<file path="config.mk">
export PLATFORM = asap7
export DESIGN_NAME = hamming7_decoder
export DESIGN_NICKNAME = d
export VERILOG_FILES = /design/src/rtl/hamming7_pkg.sv /design/src/rtl/hamming7_syndrome.sv /design/src/rtl/hamming7_decoder.sv
export SDC_FILE = /design/constraint.sdc
export NUM_CORES = 1
export LEC_CHECK = 0
export CORE_ASPECT_RATIO = 0.7
export CORE_MARGIN = 1
export CORE_UTILIZATION = 60
export CORNER = WC
export CTS_CLUSTER_DIAMETER = 30
export DETAILED_ROUTE_END_ITERATION = 8
export DONT_BUFFER_PORTS = 1
export GPL_ROUTABILITY_DRIVEN = 0
export HOLD_SLACK_MARGIN = 15.0
export PLACE_DENSITY = 0.78
export SLEW_MARGIN = 0
export SYNTH_ARGS = -nofsm -noshare
export SYNTH_HDL_FRONTEND = slang
export SYNTH_SLANG_ARGS = --single-unit
</file>
<file path="constraint.sdc">
# times in ps, capacitances in fF
create_clock -name clock -period 481 [get_ports clock]
set_input_delay 24.05 -clock clock [delete_from_list [all_inputs] [get_ports clock]]
set_output_delay 24.05 -clock clock [all_outputs]
set_load 0.5 [all_outputs]
</file>
<file path="src/rtl/hamming7_pkg.sv">
// Shared Hamming(7,4) definitions: codeword bit positions, word types and the
// syndrome equation used by the decoder.
package hamming7_pkg;

  localparam int unsigned POS_P1 = 1;
  localparam int unsigned POS_P2 = 2;
  localparam int unsigned POS_D1 = 3;
  localparam int unsigned POS_P3 = 4;
  localparam int unsigned POS_D2 = 5;
  localparam int unsigned POS_D3 = 6;
  localparam int unsigned POS_D4 = 7;

  typedef logic [6:0] code7_t;
  typedef logic [3:0] data4_t;

  // Bit k-1 of the codeword holds position k.
  function automatic logic [2:0] syndrome_of(input code7_t c);
    logic s1;
    logic s2;
    logic s3;
    s1 = c[POS_P1-1] ^ c[POS_D1-1] ^ c[POS_D2-1] ^ c[POS_D4-1];
    s2 = c[POS_P2-1] ^ c[POS_D1-1] ^ c[POS_D3-1] ^ c[POS_D4-1];
    s3 = c[POS_P3-1] ^ c[POS_D2-1] ^ c[POS_D3-1] ^ c[POS_D4-1];
    return {s3, s2, s1};
  endfunction

endpackage

</file>
<file path="src/rtl/hamming7_syndrome.sv">
// Combinational Hamming(7,4) syndrome and single-error correction; the
// syndrome names the flipped position directly (0 = clean).
module hamming7_syndrome
  import hamming7_pkg::*;
(
  input  code7_t     code_i,
  output logic [2:0] syndrome_o,
  output data4_t     data_o
);

  logic [2:0] syn_s;
  code7_t     fixed_s;

  // Flip the located bit, then pull the four data positions out.
  always_comb begin
    syn_s   = syndrome_of(code_i);
    fixed_s = code_i;
    if (syn_s != 3'd0) begin
      fixed_s = code_i ^ (7'd1 << (syn_s - 3'd1));
    end else begin
      fixed_s = code_i;
    end
    syndrome_o = syn_s;
    data_o     = {fixed_s[POS_D4-1], fixed_s[POS_D3-1],
                  fixed_s[POS_D2-1], fixed_s[POS_D1-1]};
  end

endmodule

</file>
<file path="src/rtl/hamming7_decoder.sv">
// Two-stage valid/ready Hamming(7,4) decoder: S1 captures the codeword, S2
// holds the corrected data and syndrome; saturating frame/correction counters.
module hamming7_decoder
  import hamming7_pkg::*;
#(
  parameter int CNT_W = 16
) (
  input  logic             clock,
  input  logic             rst_n,
  input  logic [6:0]       code_in,
  input  logic             in_valid,
  output logic             in_ready,
  output logic [3:0]       data_out,
  output logic [2:0]       err_pos,
  output logic             err_flag,
  output logic             out_valid,
  input  logic             out_ready,
  input  logic             cnt_clear,
  output logic [CNT_W-1:0] frame_cnt,
  output logic [CNT_W-1:0] corr_cnt
);

  localparam logic [CNT_W-1:0] CNT_MAX = {CNT_W{1'b1}};
  localparam logic [CNT_W-1:0] CNT_ONE = {{(CNT_W-1){1'b0}}, 1'b1};

  logic             s1_valid_q, s1_valid_d;
  code7_t           s1_code_q, s1_code_d;
  logic             s2_valid_q, s2_valid_d;
  data4_t           s2_data_q, s2_data_d;
  logic [2:0]       s2_pos_q, s2_pos_d;
  logic             s2_flag_q, s2_flag_d;
  logic [CNT_W-1:0] frame_q, frame_d;
  logic [CNT_W-1:0] corr_q, corr_d;

  logic       s2_load_s;
  logic       s1_load_s;
  logic       accept_s;
  logic       xfer_s;
  logic [2:0] syn_s;
  data4_t     fix_data_s;

  hamming7_syndrome u_syndrome (
    .code_i     (s1_code_q),
    .syndrome_o (syn_s),
    .data_o     (fix_data_s)
  );

  // Pipeline advance: S2 frees up on a transfer, S1 may follow into it.
  always_comb begin
    s2_load_s  = !s2_valid_q || out_ready;
    s1_load_s  = !s1_valid_q || s2_load_s;
    accept_s   = in_valid && s1_load_s;
    xfer_s     = s2_valid_q && out_ready;

    s1_valid_d = s1_load_s ? accept_s : s1_valid_q;
    s1_code_d  = accept_s ? code_in : s1_code_q;

    s2_valid_d = s2_load_s ? s1_valid_q : s2_valid_q;
    if (s2_load_s && s1_valid_q) begin
      s2_data_d = fix_data_s;
      s2_pos_d  = syn_s;
      s2_flag_d = (syn_s != 3'd0);
    end else begin
      s2_data_d = s2_data_q;
      s2_pos_d  = s2_pos_q;
      s2_flag_d = s2_flag_q;
    end
  end

  // Saturating statistics; a clear wins over a same-cycle increment.
  always_comb begin
    frame_d = frame_q;
    corr_d  = corr_q;
    if (cnt_clear) begin
      frame_d = '0;
      corr_d  = '0;
    end else if (xfer_s) begin
      frame_d = (frame_q != CNT_MAX) ? frame_q + CNT_ONE : frame_q;
      corr_d  = (s2_flag_q && corr_q != CNT_MAX) ? corr_q + CNT_ONE : corr_q;
    end else begin
      frame_d = frame_q;
      corr_d  = corr_q;
    end
  end

  // State registers with synchronous active-low reset.
  always_ff @(posedge clock) begin
    if (!rst_n) begin
      s1_valid_q <= 1'b0;
      s1_code_q  <= 7'd0;
      s2_valid_q <= 1'b0;
      s2_data_q  <= 4'd0;
      s2_pos_q   <= 3'd0;
      s2_flag_q  <= 1'b0;
      frame_q    <= '0;
      corr_q     <= '0;
    end else begin
      s1_valid_q <= s1_valid_d;
      s1_code_q  <= s1_code_d;
      s2_valid_q <= s2_valid_d;
      s2_data_q  <= s2_data_d;
      s2_pos_q   <= s2_pos_d;
      s2_flag_q  <= s2_flag_d;
      frame_q    <= frame_d;
      corr_q     <= corr_d;
    end
  end

  assign in_ready  = s1_load_s;
  assign out_valid = s2_valid_q;
  assign data_out  = s2_data_q;
  assign err_pos   = s2_pos_q;
  assign err_flag  = s2_flag_q;
  assign frame_cnt = frame_q;
  assign corr_cnt  = corr_q;

endmodule

</file>
Word-level counts from Yosys, hierarchy flattened. Cells that the tools add are included.

Flip-flop bits (word level): 49. Latch bits: 0. RAM bits: 0. Bits in read-only memories: 0. Input bits: 12. Output and inout port bits: 42. Memories: 0.

$add $sub $neg: 3. $mul: 0. Divide/modulo/power cells: 0. Magnitude comparators: 0. Eq/ne operators: 2. Shift operators: 1. Muxes and demuxes: 1. Bitwise gates (word level): 11. Reductions and logical operators: 12.

Operators with widths (number): $add 16x1->16 const B (2); $ne 16x16->1 const B (2); $xor 1x1->1 (9); $mux 7 (1); $shl 1x3->7 const A (1); $xor 7x7->7 (1); $logic_and 1x1->1 (4); $reduce_and 2->1 (2); $reduce_bool 3->1 (1); $sub 3x1->3 const B (1); $logic_not 1->1 (2); $logic_or 1x1->1 (2); $reduce_or 2->1 (1); $not 1->1 (1).

Depth between registers and ports, before layout. Gate-level depths: netlist of run 1.

Depth after elaboration: 7. Depth in mapped cells: 8.

By module. Synthesis of run 1 repeated with hierarchy kept, for this count alone.

Cell total of the unflattened synthesis: 316. Area, all modules: 38.695 um^2.

Modules (own cells, without submodules): hamming7_decoder (times used 1, cells each 293, area an instance 35.517 um^2, sequential area each 14.288 um^2); hamming7_syndrome (times used 1, cells each 23, area an instance 3.178 um^2, sequential area each 0.000 um^2).

Worst setup path before layout of run 1. No wires, ideal clock.

Kind: flip-flop to flip-flop. Start point: register corr_q[3], in the netlist corr_cnt[3]. End point: register corr_q[12], in the netlist corr_cnt[12]. Library setup time: 26.8 ps. Arrival time: 426.5 ps. Slack: 27.7 ps. Stages on the path, launching flop included: 7. Buffers on the path: 1. Cells stage by stage: DFFHQNx1 > OR5x1 > OR5x1 > OR4x1 > NAND2x1 > OA211x2 > BUFx6f.

Word-level cells in the longest chain between the ends: 3. Elaborated cells between the ends (all ways): 4. Classes of those cells: 1 x add/sub; 1 x eq/ne; 2 x reduce/logical.

RTL lines: start, declared (RTL line hamming7_decoder.sv:33) `logic [CNT_W-1:0] corr_q, corr_d;`; start signal, assigned (RTL line hamming7_decoder.sv:105) `corr_q <= corr_d;`; parallel branches: the longest is 3 deep, another holds $add 16x1->16.

Several ways; the timed one is not identified. A chain may end at the register's enable or synchronous reset.

Worst setup path in the final report of run 1.
Start point: register frame_q[4], in the netlist frame_cnt[4]. End point: register frame_q[13], in the netlist frame_cnt[13].

Word-level cells in the longest chain between the ends: 2. Elaborated cells between the ends (all ways): 3. Classes of those cells: 1 x add/sub; 1 x eq/ne; 1 x reduce/logical.

RTL lines: start, declared (RTL line hamming7_decoder.sv:32) `logic [CNT_W-1:0] frame_q, frame_d;`; start signal, assigned (RTL line hamming7_decoder.sv:104) `frame_q <= frame_d;`; parallel branches: the longest is 2 deep, another holds $add 16x1->16.

Several ways; the timed one is not identified.

==> impl_metrics.ini, run 1 <==
[placed_design]
dp_hpwl_um = 458
dpl_cell_area_sq_um = 37.2
port_buffers = 0

[clocking]
clock-sinks = 49
holdBufCountCts = 30
cts_resized = 0
insertion_delay_ps = 85
cts_setup_buffers = 0
numCtsBuffers = 5
cts_tree = done
clk_pin_slew_ps = 65
root_buffer = BUFx2
h-tree-depth = 2
cts_buffer_depth = 2

[synthesis]
yosysWarningCount = 1
syn_nets = 310
ys_top_cells_by_count = DFFHQNx1 (49), INVx1 (47), BUFx2 (32)
synth-seq-area-share_pct = 38.5
avgSynthCellArea_sq_um = 0.125
synth_top_cells_by_area = DFFHQNx1 (38%), OA211x2 (7.5%), BUFx2 (6.3%)
synthArstFlopShare_pct = 0
postSynthCellCount = 298
yosysUniqueCellTypes = 29
synth_top_area_share_pct = 38.5
synth_seq_cells = 49
netlist_area_sq_um = 37.2
synth.largest_area_cell = DFFHQNx1
yosysMostFrequentCell = DFFHQNx1
synth_ff_type = DFFHQNx1

[floorplan]
die_w_um = 11.4
fp.coreArea_sq_um = 60.5
die_y_um = 8.58
std_cell_rows = 24
dieArea_sq_um = 97.9
io_pins = 54
initial_core_util_pct = 61.4

[worst_setup_path]
worstPathRequired_ps = 544
rrSetupSlack_ps = 28
startpoint_type = flip-flop
endpoint_kind = flip-flop
worstPathMaxFanout = 5
arrival_ps = 516
crit_type = reg -> reg

[timing]
skew_ps = 9.80
fmax_ghz = 2.21
period_needed_ps = 453
worst_slew_pin_slew_ps = 166
rsz0062_at_grt = false
min_period_over_period_pct = 94.1
drv_slew = 0
tns_ps = 0
slew-limit-headroom_pct = 48.2
finalHoldViolations = 0
setup_viol = 0

[routing]
dr.pass1.iters = 3
vias_per_cell = 6.79
vias = 2507
wl_m3_um = 284
wl_per_cell_um = 1.75
first_iter_violations = 69
wl_m2_um = 255
detail-route-antenna-nets = 0
drc = 0
wl_m4_um = 71
totalWireLength_um = 644

[pwr]
fin_total_pwr_w = 0.000170
switching_power_w = 0.0000430
combPwrFrac_pct = 16.8
p_per_area_nw_per_um2 = 4220
seq_power_share_pct = 58.8
switching_share_pct = 25.3
clkPwrFrac_pct = 24.4
p_leak_nw = 504
intPower_w = 0.000126
vdd_drop_max_uv = 1250

[cells_and_area]
syn_to_final_growth_pct = 8.20
drive_gt1_share_pct = 39.9
nets = 333
post-route-cell-area_sq_um = 40.2
post-route-util_pct = 66.4
diodes = 0

[run]
timing.max_cap.violations = 0

[global_routing]
grt_usage_pct = 8.07
grt-ovfl-total = 0
grt_start_max_net_pins = 28
grt_pass1_wl_mm = 1.05
first_global_vias = 2321

[min_path]
hp-class = in -> reg

[run_status]
status = completed
-- per-stage QoR --
stage          setup slack (ps)  cells  hold slack (ps)
6_report                   28.2    369             25.9
5_1_grt                    15.3    369             26.7
4_1_cts                    27.5    366             15.9
3_5_place_dp               37.7    329             30.6
3_3_place_gp               44.3    329             30.2
2_1_floorplan              27.7    298             41.2
-- cell usage in the layout, fill, tap and decap left out --
cell       n
OR3x2      1
OAI21x1   15
INVx1     47
BUFx4f     1
OR5x1      4
XOR2x2     5
BUFx2     55
OR4x2      1
OA211x2   24
AND3x1    11
XNOR2x2   12
OR2x2     11
NOR2x1     8
AND4x1     1
AND2x2     7
AO21x1     3
BUFx3      1
OA21x2     4
OR2x4      2
DFFHQNx1  49
AND2x4     1
NOR3x1     2
OR4x1      9
OR3x1     17
XNOR2x1    4
AOI21x1    4
OR5x2      1
AND3x2     2
NAND2x1   19
-- layer usage --
layer | share of wire [%] | GRT usage (%) | vias up
M7 | 0 | 0 | -
M6 | 0 | 0 | 0
M5 | 5.0 | 3.00 | 0
M4 | 11 | 3.70 | 39
M3 | 44 | 14.4 | 152
M2 | 40 | 18.4 | 1321
M1 | - | - | 995
-- cell type report --
class                           instances  area, sq um
Tap cell                               48         1.40
Fill cell                             321         20.3
Inverter                               47         2.06
Timing Repair Buffer                   50         3.66
Clock buffer                            7        0.554
Multi-Input combinational cell        168         18.2
Sequential cell                        49         14.3
-- worst paths after layout --
kind / start / endpoint / depth (start not counted)
setup / recovery: frame_cnt[4]$_SDFFE_PP0P_ / frame_cnt[13]$_SDFFE_PP0P_ / 5
setup reg to reg: frame_cnt[4]$_SDFFE_PP0P_ / frame_cnt[13]$_SDFFE_PP0P_ / 5
hold reg to reg: frame_cnt[9]$_SDFFE_PP0P_ / frame_cnt[9]$_SDFFE_PP0P_ / 1
hold / removal: out_ready / frame_cnt[8]$_SDFFE_PP0P_ / 5
-- logic make-up (layout without fill, tap and decap cells) --
family,after synthesis,in the layout,share of synthesized area (%)
and+or+nand+nor,97,97,24.6
buffers and inverters,81,104,12.4
AOI/OAI and AO/OA,50,50,15.3
DFF,49,49,38.5
xor gates and xnor gates,21,21,9.22
-- critical path, cell delays in order, from the launching register on --
cell	delay, ps
DFFHQNx1	105
OR5x1	104
OR3x1	69
OR4x1	88
OAI21x1	28
AND3x1	39
-- sequential cells by signal (all words and copies together), names as in the netlist --
| register | flops |
|---|---|
| err_pos | 3 |
| frame_cnt | 16 |
| out_valid | 1 |
| s1_code_q | 7 |
| err_flag | 1 |
| data_out | 4 |
| corr_cnt | 16 |
| s1_valid_q | 1 |
-- power by group through the flow --
stage               Combinational (W)  Sequential [W]  Clock (W)
global placement            0.0000237        0.000104          0
CTS                         0.0000279       0.0000999  0.0000415
finish                      0.0000286       0.0000998  0.0000413
detailed placement          0.0000239        0.000104          0
global route                0.0000298        0.000100  0.0000437
floorplan                   0.0000248        0.000104          0
Power figures use the tool's default switching activity.
==> run 2: changes to the inputs <==
clock period = 440 ps   (was 481 ps; I/O delays follow)
==> impl_metrics.ini, run 2 (same netlist as run 1, synthesis figures left out) <==
[timing]
setup_slack_ps = 12.8
min_period_over_period_pct = 97.1
period_needed_ps = 427
rsz0062_at_grt = false
setup_viol = 0
skew_ps = 11.3
finalHoldViolations = 0
slew-limit-headroom_pct = 46.6
fmax_ghz = 2.34
worst_slew_pin_slew_ps = 171
drv_slew = 0

[floorplan]
die_w_um = 11.4
dieArea_sq_um = 97.9
die_y_um = 8.58
initial_core_util_pct = 61.4
std_cell_rows = 24
io_pins = 54
fp.coreArea_sq_um = 60.5

[worst_setup_path]
crit_type = reg -> reg
endpoint_kind = flip-flop
path_delay_family = simple AND/OR/NAND/NOR gates
worstPathRequired_ps = 504
path_common_cell = OR5x1
r2r_start = corr_cnt[2]$_SDFFE_PP0P_
path_buf_inv = 0
crit_chain = OR5x1, OR5x1, OR4x2, XNOR2x1, AND2x4
reg2regPathDepth = 5
slowest_stage = OR5x1
startpoint_type = flip-flop
rrSetupSlack_ps = 13
regToRegEndpoint = corr_cnt[14]$_SDFFE_PP0P_
arrival_ps = 491
critPathMaxStageDelay_ps = 96
worstPathMaxFanout = 5

[clocking]
root_buffer = BUFx2
cts_tree = done
cts_buffer_depth = 2
clk_pin_slew_ps = 69
clock-sinks = 49
insertion_delay_ps = 85
numCtsBuffers = 5
cts_resized = 0
cts_setup_buffers = 0
h-tree-depth = 2

[cells_and_area]
layout.cells.most_common = BUFx2
layout_common_cells = BUFx2 (57), DFFHQNx1 (49), INVx1 (47)
diodes = 0
syn_to_final_growth_pct = 9.69
drive_gt1_share_pct = 40.8
nets = 337

[min_path]
holdPathStages = 4
min_from = in_valid
hp-class = in -> reg
holdPathEnd = s1_valid_q$_SDFFE_PN0P_

[run]
timing.max_cap.violations = 0

[pwr]
combPwrFrac_pct = 15.8
switching_share_pct = 24.4
intPower_w = 0.000147
p_per_area_nw_per_um2 = 4780
vdd_drop_max_uv = 1560
switching_power_w = 0.0000476
clkPwrFrac_pct = 28.2
p_leak_nw = 517
fin_total_pwr_w = 0.000195
seq_power_share_pct = 56.0

[global_routing]
grt_start_max_net_pins = 33
first_global_vias = 2271
grt_pass1_wl_mm = 1.05
grt-ovfl-total = 0
grt_usage_pct = 8.10

[routing]
first_iter_violations = 64
vias_per_cell = 6.62
detail-route-antenna-nets = 0
totalWireLength_um = 633
vias = 2477
wl_per_cell_um = 1.69
dr.pass1.iters = 3
drc = 0

[placed_design]
port_buffers = 0
dp_hpwl_um = 460
dp_slack_ps = 25.9

[run_status]
status = completed
-- run 2: cell types whose count changed in the layout (fill, tap and decap cells not counted), sizes merged --
| cell | previous run | this run |
|---|---|---|
| BUF | 57 | 62 |
-- run 2: what timing repair did --
action | 4_1_cts | 5_1_grt
endpoints found under the hold margin | 32 | 0
hold buffers | 30 | 0
endpoints found under the setup margin | 0 | 0
-- run 2: stage by stage --
step,hold WS [ps],util (%),cell area [sq um],instances,setup TNS (ps)
after global routing,16.5,67.3,40.8,374,0
after detailed placement,28.5,62.4,37.8,336,0
final,20.4,67.3,40.8,374,0
after floorplan,39.2,-,37.1,298,-13.3
after CTS,18.1,67.3,40.8,374,0
after global placement,28.5,62.4,37.8,336,0
-- run 2: tightest hold or removal path: stages --
cell    delay [ps]
BUFx2           23
BUFx2           31
OA21x2          36
BUFx2           26
-- run 2: how the worst max path moves through the flow --
| stage | from | to | slack (ps) | cells after the start |
|---|---|---|---|---|
| 6_report | corr_cnt[2]$_SDFFE_PP0P_ | corr_cnt[14]$_SDFFE_PP0P_ | 13 | 5 |
| 3_3_place_gp | corr_cnt[4]$_SDFFE_PP0P_ | corr_cnt[14]$_SDFFE_PP0P_ | 32 | 5 |
| 5_1_grt | frame_cnt[4]$_SDFFE_PP0P_ | frame_cnt[3]$_SDFFE_PP0P_ | 5 | 7 |
| 2_1_floorplan | corr_cnt[3]$_SDFFE_PP0P_ | corr_cnt[12]$_SDFFE_PP0P_ | -13 | 6 |
| 3_5_place_dp | corr_cnt[3]$_SDFFE_PP0P_ | corr_cnt[14]$_SDFFE_PP0P_ | 26 | 5 |
| 4_1_cts | corr_cnt[2]$_SDFFE_PP0P_ | corr_cnt[14]$_SDFFE_PP0P_ | 16 | 5 |
-- run 2: power by group through the flow --
stage	combinational [W]	sequential (W)	clock, W
final	0.0000309	0.000109	0.0000549
after global routing	0.0000324	0.000109	0.0000583
after CTS	0.0000306	0.000109	0.0000553
after detailed placement	0.0000262	0.000113	0
after global placement	0.0000259	0.000113	0
after floorplan	0.0000271	0.000113	0
-- run 2: layer usage --
metal | wire length [um] | GRT usage, % | vias up
M7 | 0 | 0 | -
M6 | 0 | 0 | 0
M5 | 22 | 2.11 | 0
M4 | 62 | 3.62 | 35
M3 | 281 | 14.6 | 135
M2 | 265 | 19.1 | 1303
M1 | - | - | 1004
-- run 2: cell type report --
type	instances	area, sq um
multi-input combinational	168	18.2
fill	331	19.8
clock buffer	8	0.802
timing repair buffer	54	3.97
sequential	49	14.3
inverter	47	2.06
tap	48	1.40
==> run 3: changes to the inputs <==
PLACE_DENSITY = not set   (was 0.78)
PLACE_DENSITY_LB_ADDON = 0.25   (was not set)
==> impl_metrics.ini, run 3 (same netlist as run 1, synthesis figures left out) <==
[timing]
worst_slew_pin_slew_ps = 172
finalHoldViolations = 0
tns_ps = 0
drv_slew = 0
slew-limit-headroom_pct = 46.3
rsz0062_at_grt = false
setup_viol = 0
fmax_ghz = 2.36
period_needed_ps = 423
skew_ps = 8.71
min_period_over_period_pct = 96.2

[clocking]
cts_buffer_depth = 2
clock-sinks = 49
cts_resized = 0
h-tree-depth = 2
cts_tree = done
insertion_delay_ps = 85
root_buffer = BUFx2
clk_pin_slew_ps = 68
numCtsBuffers = 5

[floorplan]
io_pins = 54
die_w_um = 11.4
std_cell_rows = 24
die_y_um = 8.58
fp.coreArea_sq_um = 60.5
dieArea_sq_um = 97.9
initial_core_util_pct = 61.4

[worst_setup_path]
crit_chain = OR5x1, OR5x1, OR3x2, OAI21x1, AND3x2
arrival_ps = 495
worstPathMaxFanout = 5
path_common_cell = OR5x1
endpoint_kind = flip-flop
setup.worst_path.start = corr_cnt[4]$_SDFFE_PP0P_
regToRegEndpoint = corr_cnt[9]$_SDFFE_PP0P_
reg2regPathDepth = 5
crit_type = reg -> reg
startpoint_type = flip-flop
critPathMaxStageDelay_ps = 97
rrSetupSlack_ps = 17
worstPathRequired_ps = 512
slowest_stage = OR5x1
r2r_start = corr_cnt[4]$_SDFFE_PP0P_
critPathCapture = corr_cnt[9]$_SDFFE_PP0P_

[cells_and_area]
layout.cells.most_common = BUFx2
nets = 338
layout_common_cells = BUFx2 (60), DFFHQNx1 (49), INVx1 (47)
syn_to_final_growth_pct = 9.38
drive_gt1_share_pct = 41.0
diodes = 0

[pwr]
clkPwrFrac_pct = 25.0
seq_power_share_pct = 58.0
switching_power_w = 0.0000483
intPower_w = 0.000139
p_leak_nw = 511
fin_total_pwr_w = 0.000188
vdd_drop_max_uv = 1580
p_per_area_nw_per_um2 = 4620
combPwrFrac_pct = 17.0
switching_share_pct = 25.7

[routing]
dr.pass1.iters = 3
totalWireLength_um = 650
first_iter_violations = 48
vias_per_cell = 6.72
vias = 2520
wl_per_cell_um = 1.73
detail-route-antenna-nets = 0
drc = 0

[global_routing]
first_global_vias = 2378
grt-ovfl-total = 0
grt_usage_pct = 8.15
grt_start_max_net_pins = 20
grt_pass1_wl_mm = 1.05

[run_status]
status = completed

[run]
timing.max_cap.violations = 0

[placed_design]
port_buffers = 0
dp_hpwl_um = 469

[min_path]
hp-class = in -> reg
run 3: changes by cell type in the layout (fill, tap and decap cells not counted):
cell	before	now
INVx3	0	1
BUFx2	57	60
BUFx4f	2	1
BUFx10	1	0
BUFx3	2	1
run 3: layout make-up:
type                    count  area (sq um)
clock buffers               7         0.554
clock inverters             1        0.0729
fillers                   312          19.9
inverters                  47          2.06
multi-input cells         168          18.2
flip-flops and latches     49          14.3
well taps                  48          1.40
repair buffers             55          4.02
run 3: worst min-delay path by stage:
| stage | startpoint | end | slack [ps] | cells after the start |
|---|---|---|---|---|
| after CTS | rst_n | out_valid$_SDFFE_PN0P_ | 15 | 3 |
| after global routing | out_ready | corr_cnt[8]$_SDFFE_PP0P_ | 18 | 4 |
| after floorplan | in_valid | s1_valid_q$_SDFFE_PN0P_ | 39 | 1 |
| after global placement | rst_n | s1_valid_q$_SDFFE_PN0P_ | 28 | 1 |
| after detailed placement | rst_n | out_valid$_SDFFE_PN0P_ | 28 | 1 |
| final | in_valid | s1_valid_q$_SDFFE_PN0P_ | 23 | 4 |
run 3: metrics by stage:
| stage | instances | setup WS [ps] | hold WS, ps | utilization, % | instance area (sq um) |
|---|---|---|---|---|---|
| 2_1_floorplan | 298 | -13.3 | 39.2 | - | 37.1 |
| 3_3_place_gp | 335 | 26.1 | 28.4 | 62.2 | 37.7 |
| 3_5_place_dp | 335 | 23.4 | 28.2 | 62.2 | 37.7 |
| 4_1_cts | 374 | 16.8 | 15.2 | 67.0 | 40.6 |
| 5_1_grt | 375 | 9.15 | 17.7 | 67.1 | 40.6 |
| 6_report | 375 | 16.8 | 22.8 | 67.1 | 40.6 |
run 3: critical path: cells and delay by family (launching register included):
| kind | cells | cell delay, ps |
|---|---|---|
| AND/OR/NAND/NOR | 4 | 294 |
| AO/OA/AOI/OAI | 1 | 22 |
| flip-flops | 1 | 93 |
run 3: layer usage:
layer | share of wire [%] | up-vias | wire [um] | GRT usage (%)
M7 | 0 | - | 0 | 0
M1 | - | 1004 | - | -
M3 | 44 | 154 | 283 | 14.4
M4 | 11 | 40 | 71 | 3.46
M6 | 0 | 0 | 0 | 0
M5 | 4.9 | 0 | 32 | 3.21
M2 | 40 | 1322 | 262 | 18.9
run 3: power by group through the flow:
stage | Combinational, W | Clock [W] | Sequential (W)
floorplan | 0.0000271 | 0 | 0.000113
global placement | 0.0000264 | 0 | 0.000113
detailed placement | 0.0000266 | 0 | 0.000113
CTS | 0.0000314 | 0.0000477 | 0.000109
global route | 0.0000331 | 0.0000508 | 0.000109
finish | 0.0000319 | 0.0000470 | 0.000109
run 3: what timing repair did:
| action | CTS | global route |
|---|---|---|
| setup buffers | 0 | 0 |
| endpoints found under the hold margin | 30 | 2 |
| hold buffers | 31 | 1 |
